File: config.mk
export PLATFORM = ihp-sg13g2
export DESIGN_NAME = inst_fetch
export DESIGN_NICKNAME = d
export VERILOG_FILES = /design/src/rtl/riscv_pkg.sv /design/src/rtl/fetch_fifo.sv /design/src/rtl/inst_fetch.sv
export SDC_FILE = /design/constraint.sdc
export NUM_CORES = 1
export LEC_CHECK = 0
export ABC_AREA = 1
export ABC_CLOCK_PERIOD_IN_PS = 2300
export BUFFER_PORTS_ARGS = -buffer_cell sg13g2_buf_2
export CAP_MARGIN = 15
export CORE_ASPECT_RATIO = 1.4
export CORE_MARGIN = 24
export CORE_UTILIZATION = 35
export DETAILED_ROUTE_END_ITERATION = 16
export SLEW_MARGIN = 5
export SYNTH_ARGS = -nofsm -noshare
export SYNTH_HDL_FRONTEND = slang
export SYNTH_SLANG_ARGS = --single-unit
File: constraint.sdc
create_clock -name clk -period 2.3 [get_ports clk]
set_input_delay 0.46 -clock clk [delete_from_list [all_inputs] [get_ports clk]]
set_output_delay 0.46 -clock clk [all_outputs]
set_load 0.02 [all_outputs]
File: src/rtl/riscv_pkg.sv
// Shared RISC-V core constants and types.
// Used by fetch, decode and the immediate generator.
package riscv_pkg;

  localparam int unsigned XLEN = 32;
  localparam int unsigned ILEN = 32;

  localparam logic [XLEN-1:0] RESET_PC = 32'h0000_0000;
  localparam logic [ILEN-1:0] NOP_INST = 32'h0000_0013;

  localparam logic [6:0] OP_R     = 7'b0110011;
  localparam logic [6:0] OP_LOAD  = 7'b0000011;
  localparam logic [6:0] OP_STORE = 7'b0100011;
  localparam logic [6:0] OP_IMM   = 7'b0010011;
  localparam logic [6:0] OP_LUI   = 7'b0110111;

  typedef struct packed {
    logic [XLEN-1:0] pc;
    logic [ILEN-1:0] inst;
  } fetch_entry_t;

  function automatic logic [XLEN-1:0] align_pc(
    input logic [XLEN-1:0] a
  );
    return {a[XLEN-1:2], 2'b00};
  endfunction

endpackage

File: src/rtl/fetch_fifo.sv
// Instruction buffer between fetch and decode.
// Registered head; flush empties it in one cycle.
module fetch_fifo
  import riscv_pkg::*;
#(
  parameter int unsigned DEPTH = 2,
  localparam int unsigned AW = $clog2(DEPTH),
  localparam int unsigned CW = $clog2(DEPTH + 1)
) (
  input  logic          clk_i,
  input  logic          rst_i,
  input  logic          flush_i,
  input  logic          push_i,
  input  fetch_entry_t  data_i,
  input  logic          pop_i,
  output fetch_entry_t  data_o,
  output logic [CW-1:0] count_o,
  output logic          full_o,
  output logic          empty_o
);

  fetch_entry_t  mem_q [DEPTH];
  logic [AW-1:0] wr_ptr_q, wr_ptr_d;
  logic [AW-1:0] rd_ptr_q, rd_ptr_d;
  logic [CW-1:0] count_q, count_d;
  logic          do_push;
  logic          do_pop;

  assign full_o  = (count_q == CW'(DEPTH));
  assign empty_o = (count_q == '0);
  assign count_o = count_q;
  assign data_o  = mem_q[rd_ptr_q];

  assign do_push = push_i && !full_o && !flush_i;
  assign do_pop  = pop_i && !empty_o && !flush_i;

  always_comb begin
    wr_ptr_d = wr_ptr_q;
    rd_ptr_d = rd_ptr_q;
    count_d  = count_q;
    if (flush_i) begin
      wr_ptr_d = '0;
      rd_ptr_d = '0;
      count_d  = '0;
    end else begin
      if (do_push) wr_ptr_d = wr_ptr_q + AW'(1);
      if (do_pop)  rd_ptr_d = rd_ptr_q + AW'(1);
      if (do_push && !do_pop) count_d = count_q + CW'(1);
      if (do_pop && !do_push) count_d = count_q - CW'(1);
    end
  end

  always_ff @(posedge clk_i) begin
    if (rst_i) begin
      wr_ptr_q <= '0;
      rd_ptr_q <= '0;
      count_q  <= '0;
    end else begin
      wr_ptr_q <= wr_ptr_d;
      rd_ptr_q <= rd_ptr_d;
      count_q  <= count_d;
    end
  end

  // Payload storage needs no reset; head is qualified by count.
  always_ff @(posedge clk_i) begin
    if (do_push) mem_q[wr_ptr_q] <= data_i;
  end

  a_no_overflow: assert property (
    @(posedge clk_i) disable iff (rst_i)
    !(push_i && full_o && !flush_i)
  );

endmodule

File: src/rtl/inst_fetch.sv
// Fetch stage: PC, credit-based request issue and redirect drop.
// Presents {pc, inst} to decode through fetch_fifo.
module inst_fetch
  import riscv_pkg::*;
#(
  parameter logic [31:0] RESET_PC = riscv_pkg::RESET_PC,
  parameter int unsigned DEPTH    = 2
) (
  input  logic        clk,
  input  logic        rst,
  output logic        imem_req,
  output logic [31:0] imem_addr,
  input  logic        imem_ready,
  input  logic        imem_rvalid,
  input  logic [31:0] imem_rdata,
  input  logic        redirect,
  input  logic [31:0] redirect_pc,
  output logic        inst_valid,
  input  logic        inst_ready,
  output logic [31:0] inst,
  output logic [31:0] pc
);

  localparam int unsigned CW = $clog2(DEPTH + 1);

  logic [31:0]   fetch_pc_q, fetch_pc_d;
  logic [31:0]   resp_pc_q, resp_pc_d;
  logic [CW-1:0] outst_q, outst_d;
  logic [CW-1:0] drop_q, drop_d;
  logic [CW-1:0] count;
  logic [CW:0]   in_use;
  logic [CW-1:0] outst_after_resp;
  logic [31:0]   new_pc;
  logic          accept;
  logic          dropping;
  logic          push;
  logic          pop;
  logic          fifo_full;
  logic          fifo_empty;
  fetch_entry_t  head;
  fetch_entry_t  wdata;

  assign in_use   = {1'b0, outst_q} + {1'b0, count};
  assign imem_req = !rst && !redirect && (in_use < (CW+1)'(DEPTH));
  assign accept   = imem_req && imem_ready;
  assign dropping = (drop_q != '0);
  assign push     = imem_rvalid && !redirect && !dropping;
  assign pop      = inst_valid && inst_ready && !redirect;
  assign new_pc   = align_pc(redirect_pc);

  assign outst_after_resp = outst_q - CW'(imem_rvalid);

  assign wdata.pc   = resp_pc_q;
  assign wdata.inst = imem_rdata;

  always_comb begin
    fetch_pc_d = fetch_pc_q;
    resp_pc_d  = resp_pc_q;
    drop_d     = drop_q;
    outst_d    = outst_after_resp + CW'(accept);
    if (redirect) begin
      fetch_pc_d = new_pc;
      resp_pc_d  = new_pc;
      drop_d     = outst_after_resp;
    end else begin
      if (accept) fetch_pc_d = fetch_pc_q + 32'd4;
      if (push)   resp_pc_d  = resp_pc_q + 32'd4;
      if (imem_rvalid && dropping) drop_d = drop_q - CW'(1);
    end
  end

  always_ff @(posedge clk) begin
    if (rst) begin
      fetch_pc_q <= RESET_PC;
      resp_pc_q  <= RESET_PC;
      outst_q    <= '0;
      drop_q     <= '0;
    end else begin
      fetch_pc_q <= fetch_pc_d;
      resp_pc_q  <= resp_pc_d;
      outst_q    <= outst_d;
      drop_q     <= drop_d;
    end
  end

  fetch_fifo #(
    .DEPTH(DEPTH)
  ) u_fifo (
    .clk_i   (clk),
    .rst_i   (rst),
    .flush_i (redirect),
    .push_i  (push),
    .data_i  (wdata),
    .pop_i   (pop),
    .data_o  (head),
    .count_o (count),
    .full_o  (fifo_full),
    .empty_o (fifo_empty)
  );

  // Idle outputs read as inst=0 so nothing downstream decodes garbage.
  assign inst_valid = !fifo_empty;
  assign inst       = inst_valid ? head.inst : '0;
  assign pc         = inst_valid ? head.pc : resp_pc_q;
  assign imem_addr  = fetch_pc_q;

  logic unused_full;
  assign unused_full = fifo_full;

endmodule

==> out/qor.csv <==
stage,metric,value,unit
status,status,"complete, but fails checks",
status,failing checks,"max-fanout violations, negative setup slack",
layout,NumNets Final,1750,
layout,area delta synth->final,28.7,%
timing,Clock Skew,0.00565,ns
clock_network,clk root buf,buf_8,
timing,Slew HR,84.6,%
clock_network,CTS buffer count,49,
placed_design,final estimated routing congestion in global placement,0.520,
global_routing,first-pass GRT wire length,60600,µm
floorplan,core area,49500,µm²
clock_network,# hold bufs at CTS,0,
worst_setup_path,Worst path top cell family by delay,simple AND/OR/NAND/NOR gates,
worst_setup_path,Critical Path End Type,register,
global_routing,gr usage total,6.86,%
layout,Final Cell Area,22700,µm²
yosys,xor and xnor fraction of the mapped netlist area,0.658,%
yosys,Gate Count Post-Synth,1190,
route,WL/cell,23.2,µm
yosys,largest family of logic cells by synthesized area,compound AO/OA/AOI/OAI gates,
clock_network,Clock transition at path regs,0.03,ns
global_routing,initial antenna violation count,0,
route,Post-DRT Antenna Nets,0,
worst_setup_path,critical path required time,2.54,ns
placed_design,Cell Count Post-Placement,1612,
placed_design,I/O Buffers,161,
yosys,sequential element share of the synthesized area,53.6,%
floorplan,row count,69,
timing,unrepaired setup endpoints after global routing,yes,
timing,final worst setup slack,-0.0355,ns
floorplan,num ports,168,
global_routing,largest net degree at the start of global routing,17,
power,peak supply drop,5.88,mV
floorplan,Die H,314,µm
timing,"Slew Viols, Final",0,
timing,Hold Fails Final Rpt,0,
yosys,synthesized flop and latch total,193,
clock_network,TritonCTS clock tree,built,
layout,antenna cells,0,
timing,fin crit period,2.34,ns
layout,most frequent cells in the layout,"tiehi, dfrbpq_1, nand2_1",
floorplan,tap cell count,0,
route,DRT iter0 DRCs,450,
hold_path,min-delay worst type,primary input to register,
worst_setup_path,Worst path most repeated cell,nor3_2,
layout,share of post-route cells with drive strength above 1,15.4,%
worst_setup_path,largest stage delay on the critical path,0.21,ns
route,Routed Wire Length,39000,µm
yosys,Netlist cell types,27,
floorplan,Initial Util,35.7,%
power,Leak,1780,nW
clock_network,CTS Buffer Depth,3,
floorplan,DIE WIDTH,238,µm
worst_setup_path,CP bufs+invs,2,
global_routing,vias in the first global route,9414,
worst_setup_path,Worst Setup Start Kind,register,
yosys,Synth Cell Area,17700,µm²
placed_design,Post-DP Area,21100,µm²
route,drt pass-1 iters,4,
timing,Final setup viols,2,
worst_setup_path,WS Path Type,register to register,
layout,Final Non-Filler Cells,1679,
worst_setup_path,crit-path cells,"nand2_2, nor3_2, nand4_1, nor3_2, nand4_1, nor3_2, nand4_1, buf_2, nor3_2, nand3_1, nor3_2, nand3_1, buf_2, nor3_2, nand2_1, nand2_1, nand3_1, a21oi_1",
route,vias,9125,
yosys,Compound-Gate Fraction of Synth Area,21.5,%
timing,fmax,428,MHz
yosys,syn_area_per_cell,14.8,µm²
placed_design,Setup WS pre-CTS,-0.0171,ns
global_routing,GRT overflow,0,
timing,max-fanout violation count,1,
floorplan,total die area,74600,µm²
flow_run,Max-cap violations,0,
yosys,Ys Warns,1,
yosys,post-synthesis simple-gate area fraction,15.9,%
clock_network,clock sink count,193,
power,Tot Pwr,9.59,mW
timing,Hold Slack,0.255,ns
timing,post-route clock period utilization,102,%
placed_design,DP Wirelength,30900,µm
route,drt drc,0,
worst_setup_path,CP arrival,2.58,ns
route,via/cell ratio,5.43,
worst_setup_path,slowest CP cell,nand4_1,
power,Power per Cell Area,422,nW/µm²
yosys,mux cell area share after synthesis,0,%
worst_setup_path,CP max FO,5,
clock_network,"Clk Latency, worst-skew pair",0.37,ns
timing,Worst Tran Pin Value,0.386,ns
clock_network,H-tree Lvls,5,
layout,"most common cell after layout, fill and taps aside",tiehi,
what timing repair did:
item                                    in CTS  in global routing
setup buffers                                1                 16
cloned                                       0                  0
endpoints found under the setup margin       1                 16
pin swaps                                    1                  8
gates resized for setup                      0                 14
worst register-to-register path, stage delays in order, from the launching register on:
cell,delay [ns]
dfrbpq_1,0.19
nand2_2,0.06
nor3_2,0.10
nand4_1,0.15
nor3_2,0.16
nand4_1,0.21
nor3_2,0.18
nand4_1,0.13
buf_2,0.12
nor3_2,0.08
nand3_1,0.11
nor3_2,0.10
nand3_1,0.09
buf_2,0.12
nor3_2,0.12
nand2_1,0.09
nand2_1,0.04
nand3_1,0.07
a21oi_1,0.08
flip-flops by register name, indices dropped and copies added (netlist names), named ones only:
name / cells
drop_q: 2
u_fifo.rd_ptr_q: 1
imem_addr: 30
outst_q: 2
u_fifo.mem_q: 124
u_fifo.wr_ptr_q: 1
u_fifo.count_o: 2
resp_pc_q: 30
where the power goes:
part | internal (mW) | switching, mW
combinational | 0.364 | 0.588
sequential | 5.35 | 0.182
clock | 2.07 | 1.05
total | 7.78 | 1.81
cell type report:
type	instances	area (µm²)
clock buffers	49	1500
clock inverters	1	5.44
fillers	3024	26700
inverters	155	855
multi-input cells	756	6730
flip-flops and latches	193	9460
tie cells	197	1430
repair buffers	328	2740
layer usage:
metal   wire length (µm)  up-vias  global-route usage (%)
Metal1                 -     4897                       -
Metal2             20200     4059                    16.6
Metal3             17700      169                    11.3
Metal4              1090        0                   0.168
Metal5                 0        -                       0
cells in the mapped netlist:
master | n | area (µm²)
a21o_1 | 1 | 12.7
a22oi_1 | 64 | 694
nor3_1 | 5 | 45.4
nand3_1 | 44 | 399
xnor2_1 | 4 | 58.1
xor2_1 | 4 | 58.1
inv_1 | 153 | 833
nor2b_1 | 5 | 45.4
buf_2 | 2 | 18.1
tiehi | 1 | 7.26
nor3_2 | 12 | 196
a21oi_1 | 166 | 1510
tielo | 1 | 7.26
nand2_1 | 189 | 1370
nand2b_1 | 9 | 81.6
nand3b_1 | 2 | 25.4
buf_4 | 1 | 14.5
buf_1 | 81 | 588
nand4_1 | 8 | 87.1
nand2_2 | 3 | 32.7
and2_1 | 2 | 18.1
a221oi_1 | 9 | 131
dfrbpq_1 | 193 | 9450
o21ai_1 | 158 | 1430
a21oi_2 | 1 | 14.5
inv_2 | 2 | 14.5
nor2_1 | 70 | 508
final timing paths:
kind	to	startpoint	slack (ns)	cells past startpoint
min	u_fifo.mem_q[1][6]$_DFFE_PP_	imem_rdata[6]	0.25	3
max reg2reg	imem_addr[31]$_SDFFE_PP0P_	imem_addr[2]$_SDFFE_PP0P_	-0.04	18
max	imem_addr[31]$_SDFFE_PP0P_	imem_addr[2]$_SDFFE_PP0P_	-0.04	18
min reg2reg	u_fifo.mem_q[0][40]$_DFFE_PP_	u_fifo.mem_q[0][40]$_DFFE_PP_	0.29	2
per-stage QoR:
stage / setup TNS [ns] / util (%)
finish: -0.0433 / 46.0
detailed placement: -0.0171 / 42.6
global route: -1.44 / 46.0
global placement: 0 / 42.6
floorplan: 0 / -
CTS: 0 / 45.7
cell families (layout without fill, tap and decap cells):
| kind of cell | Yosys count | after routing |
|---|---|---|
| AOI/OAI and AO/OA | 399 | 399 |
| buffers and inverters | 239 | 533 |
| other | 2 | 197 |
| xor gates and xnor gates | 8 | 8 |
| DFF | 193 | 193 |
| and+or+nand+nor | 349 | 349 |
(Power assumes the default switching activity.)
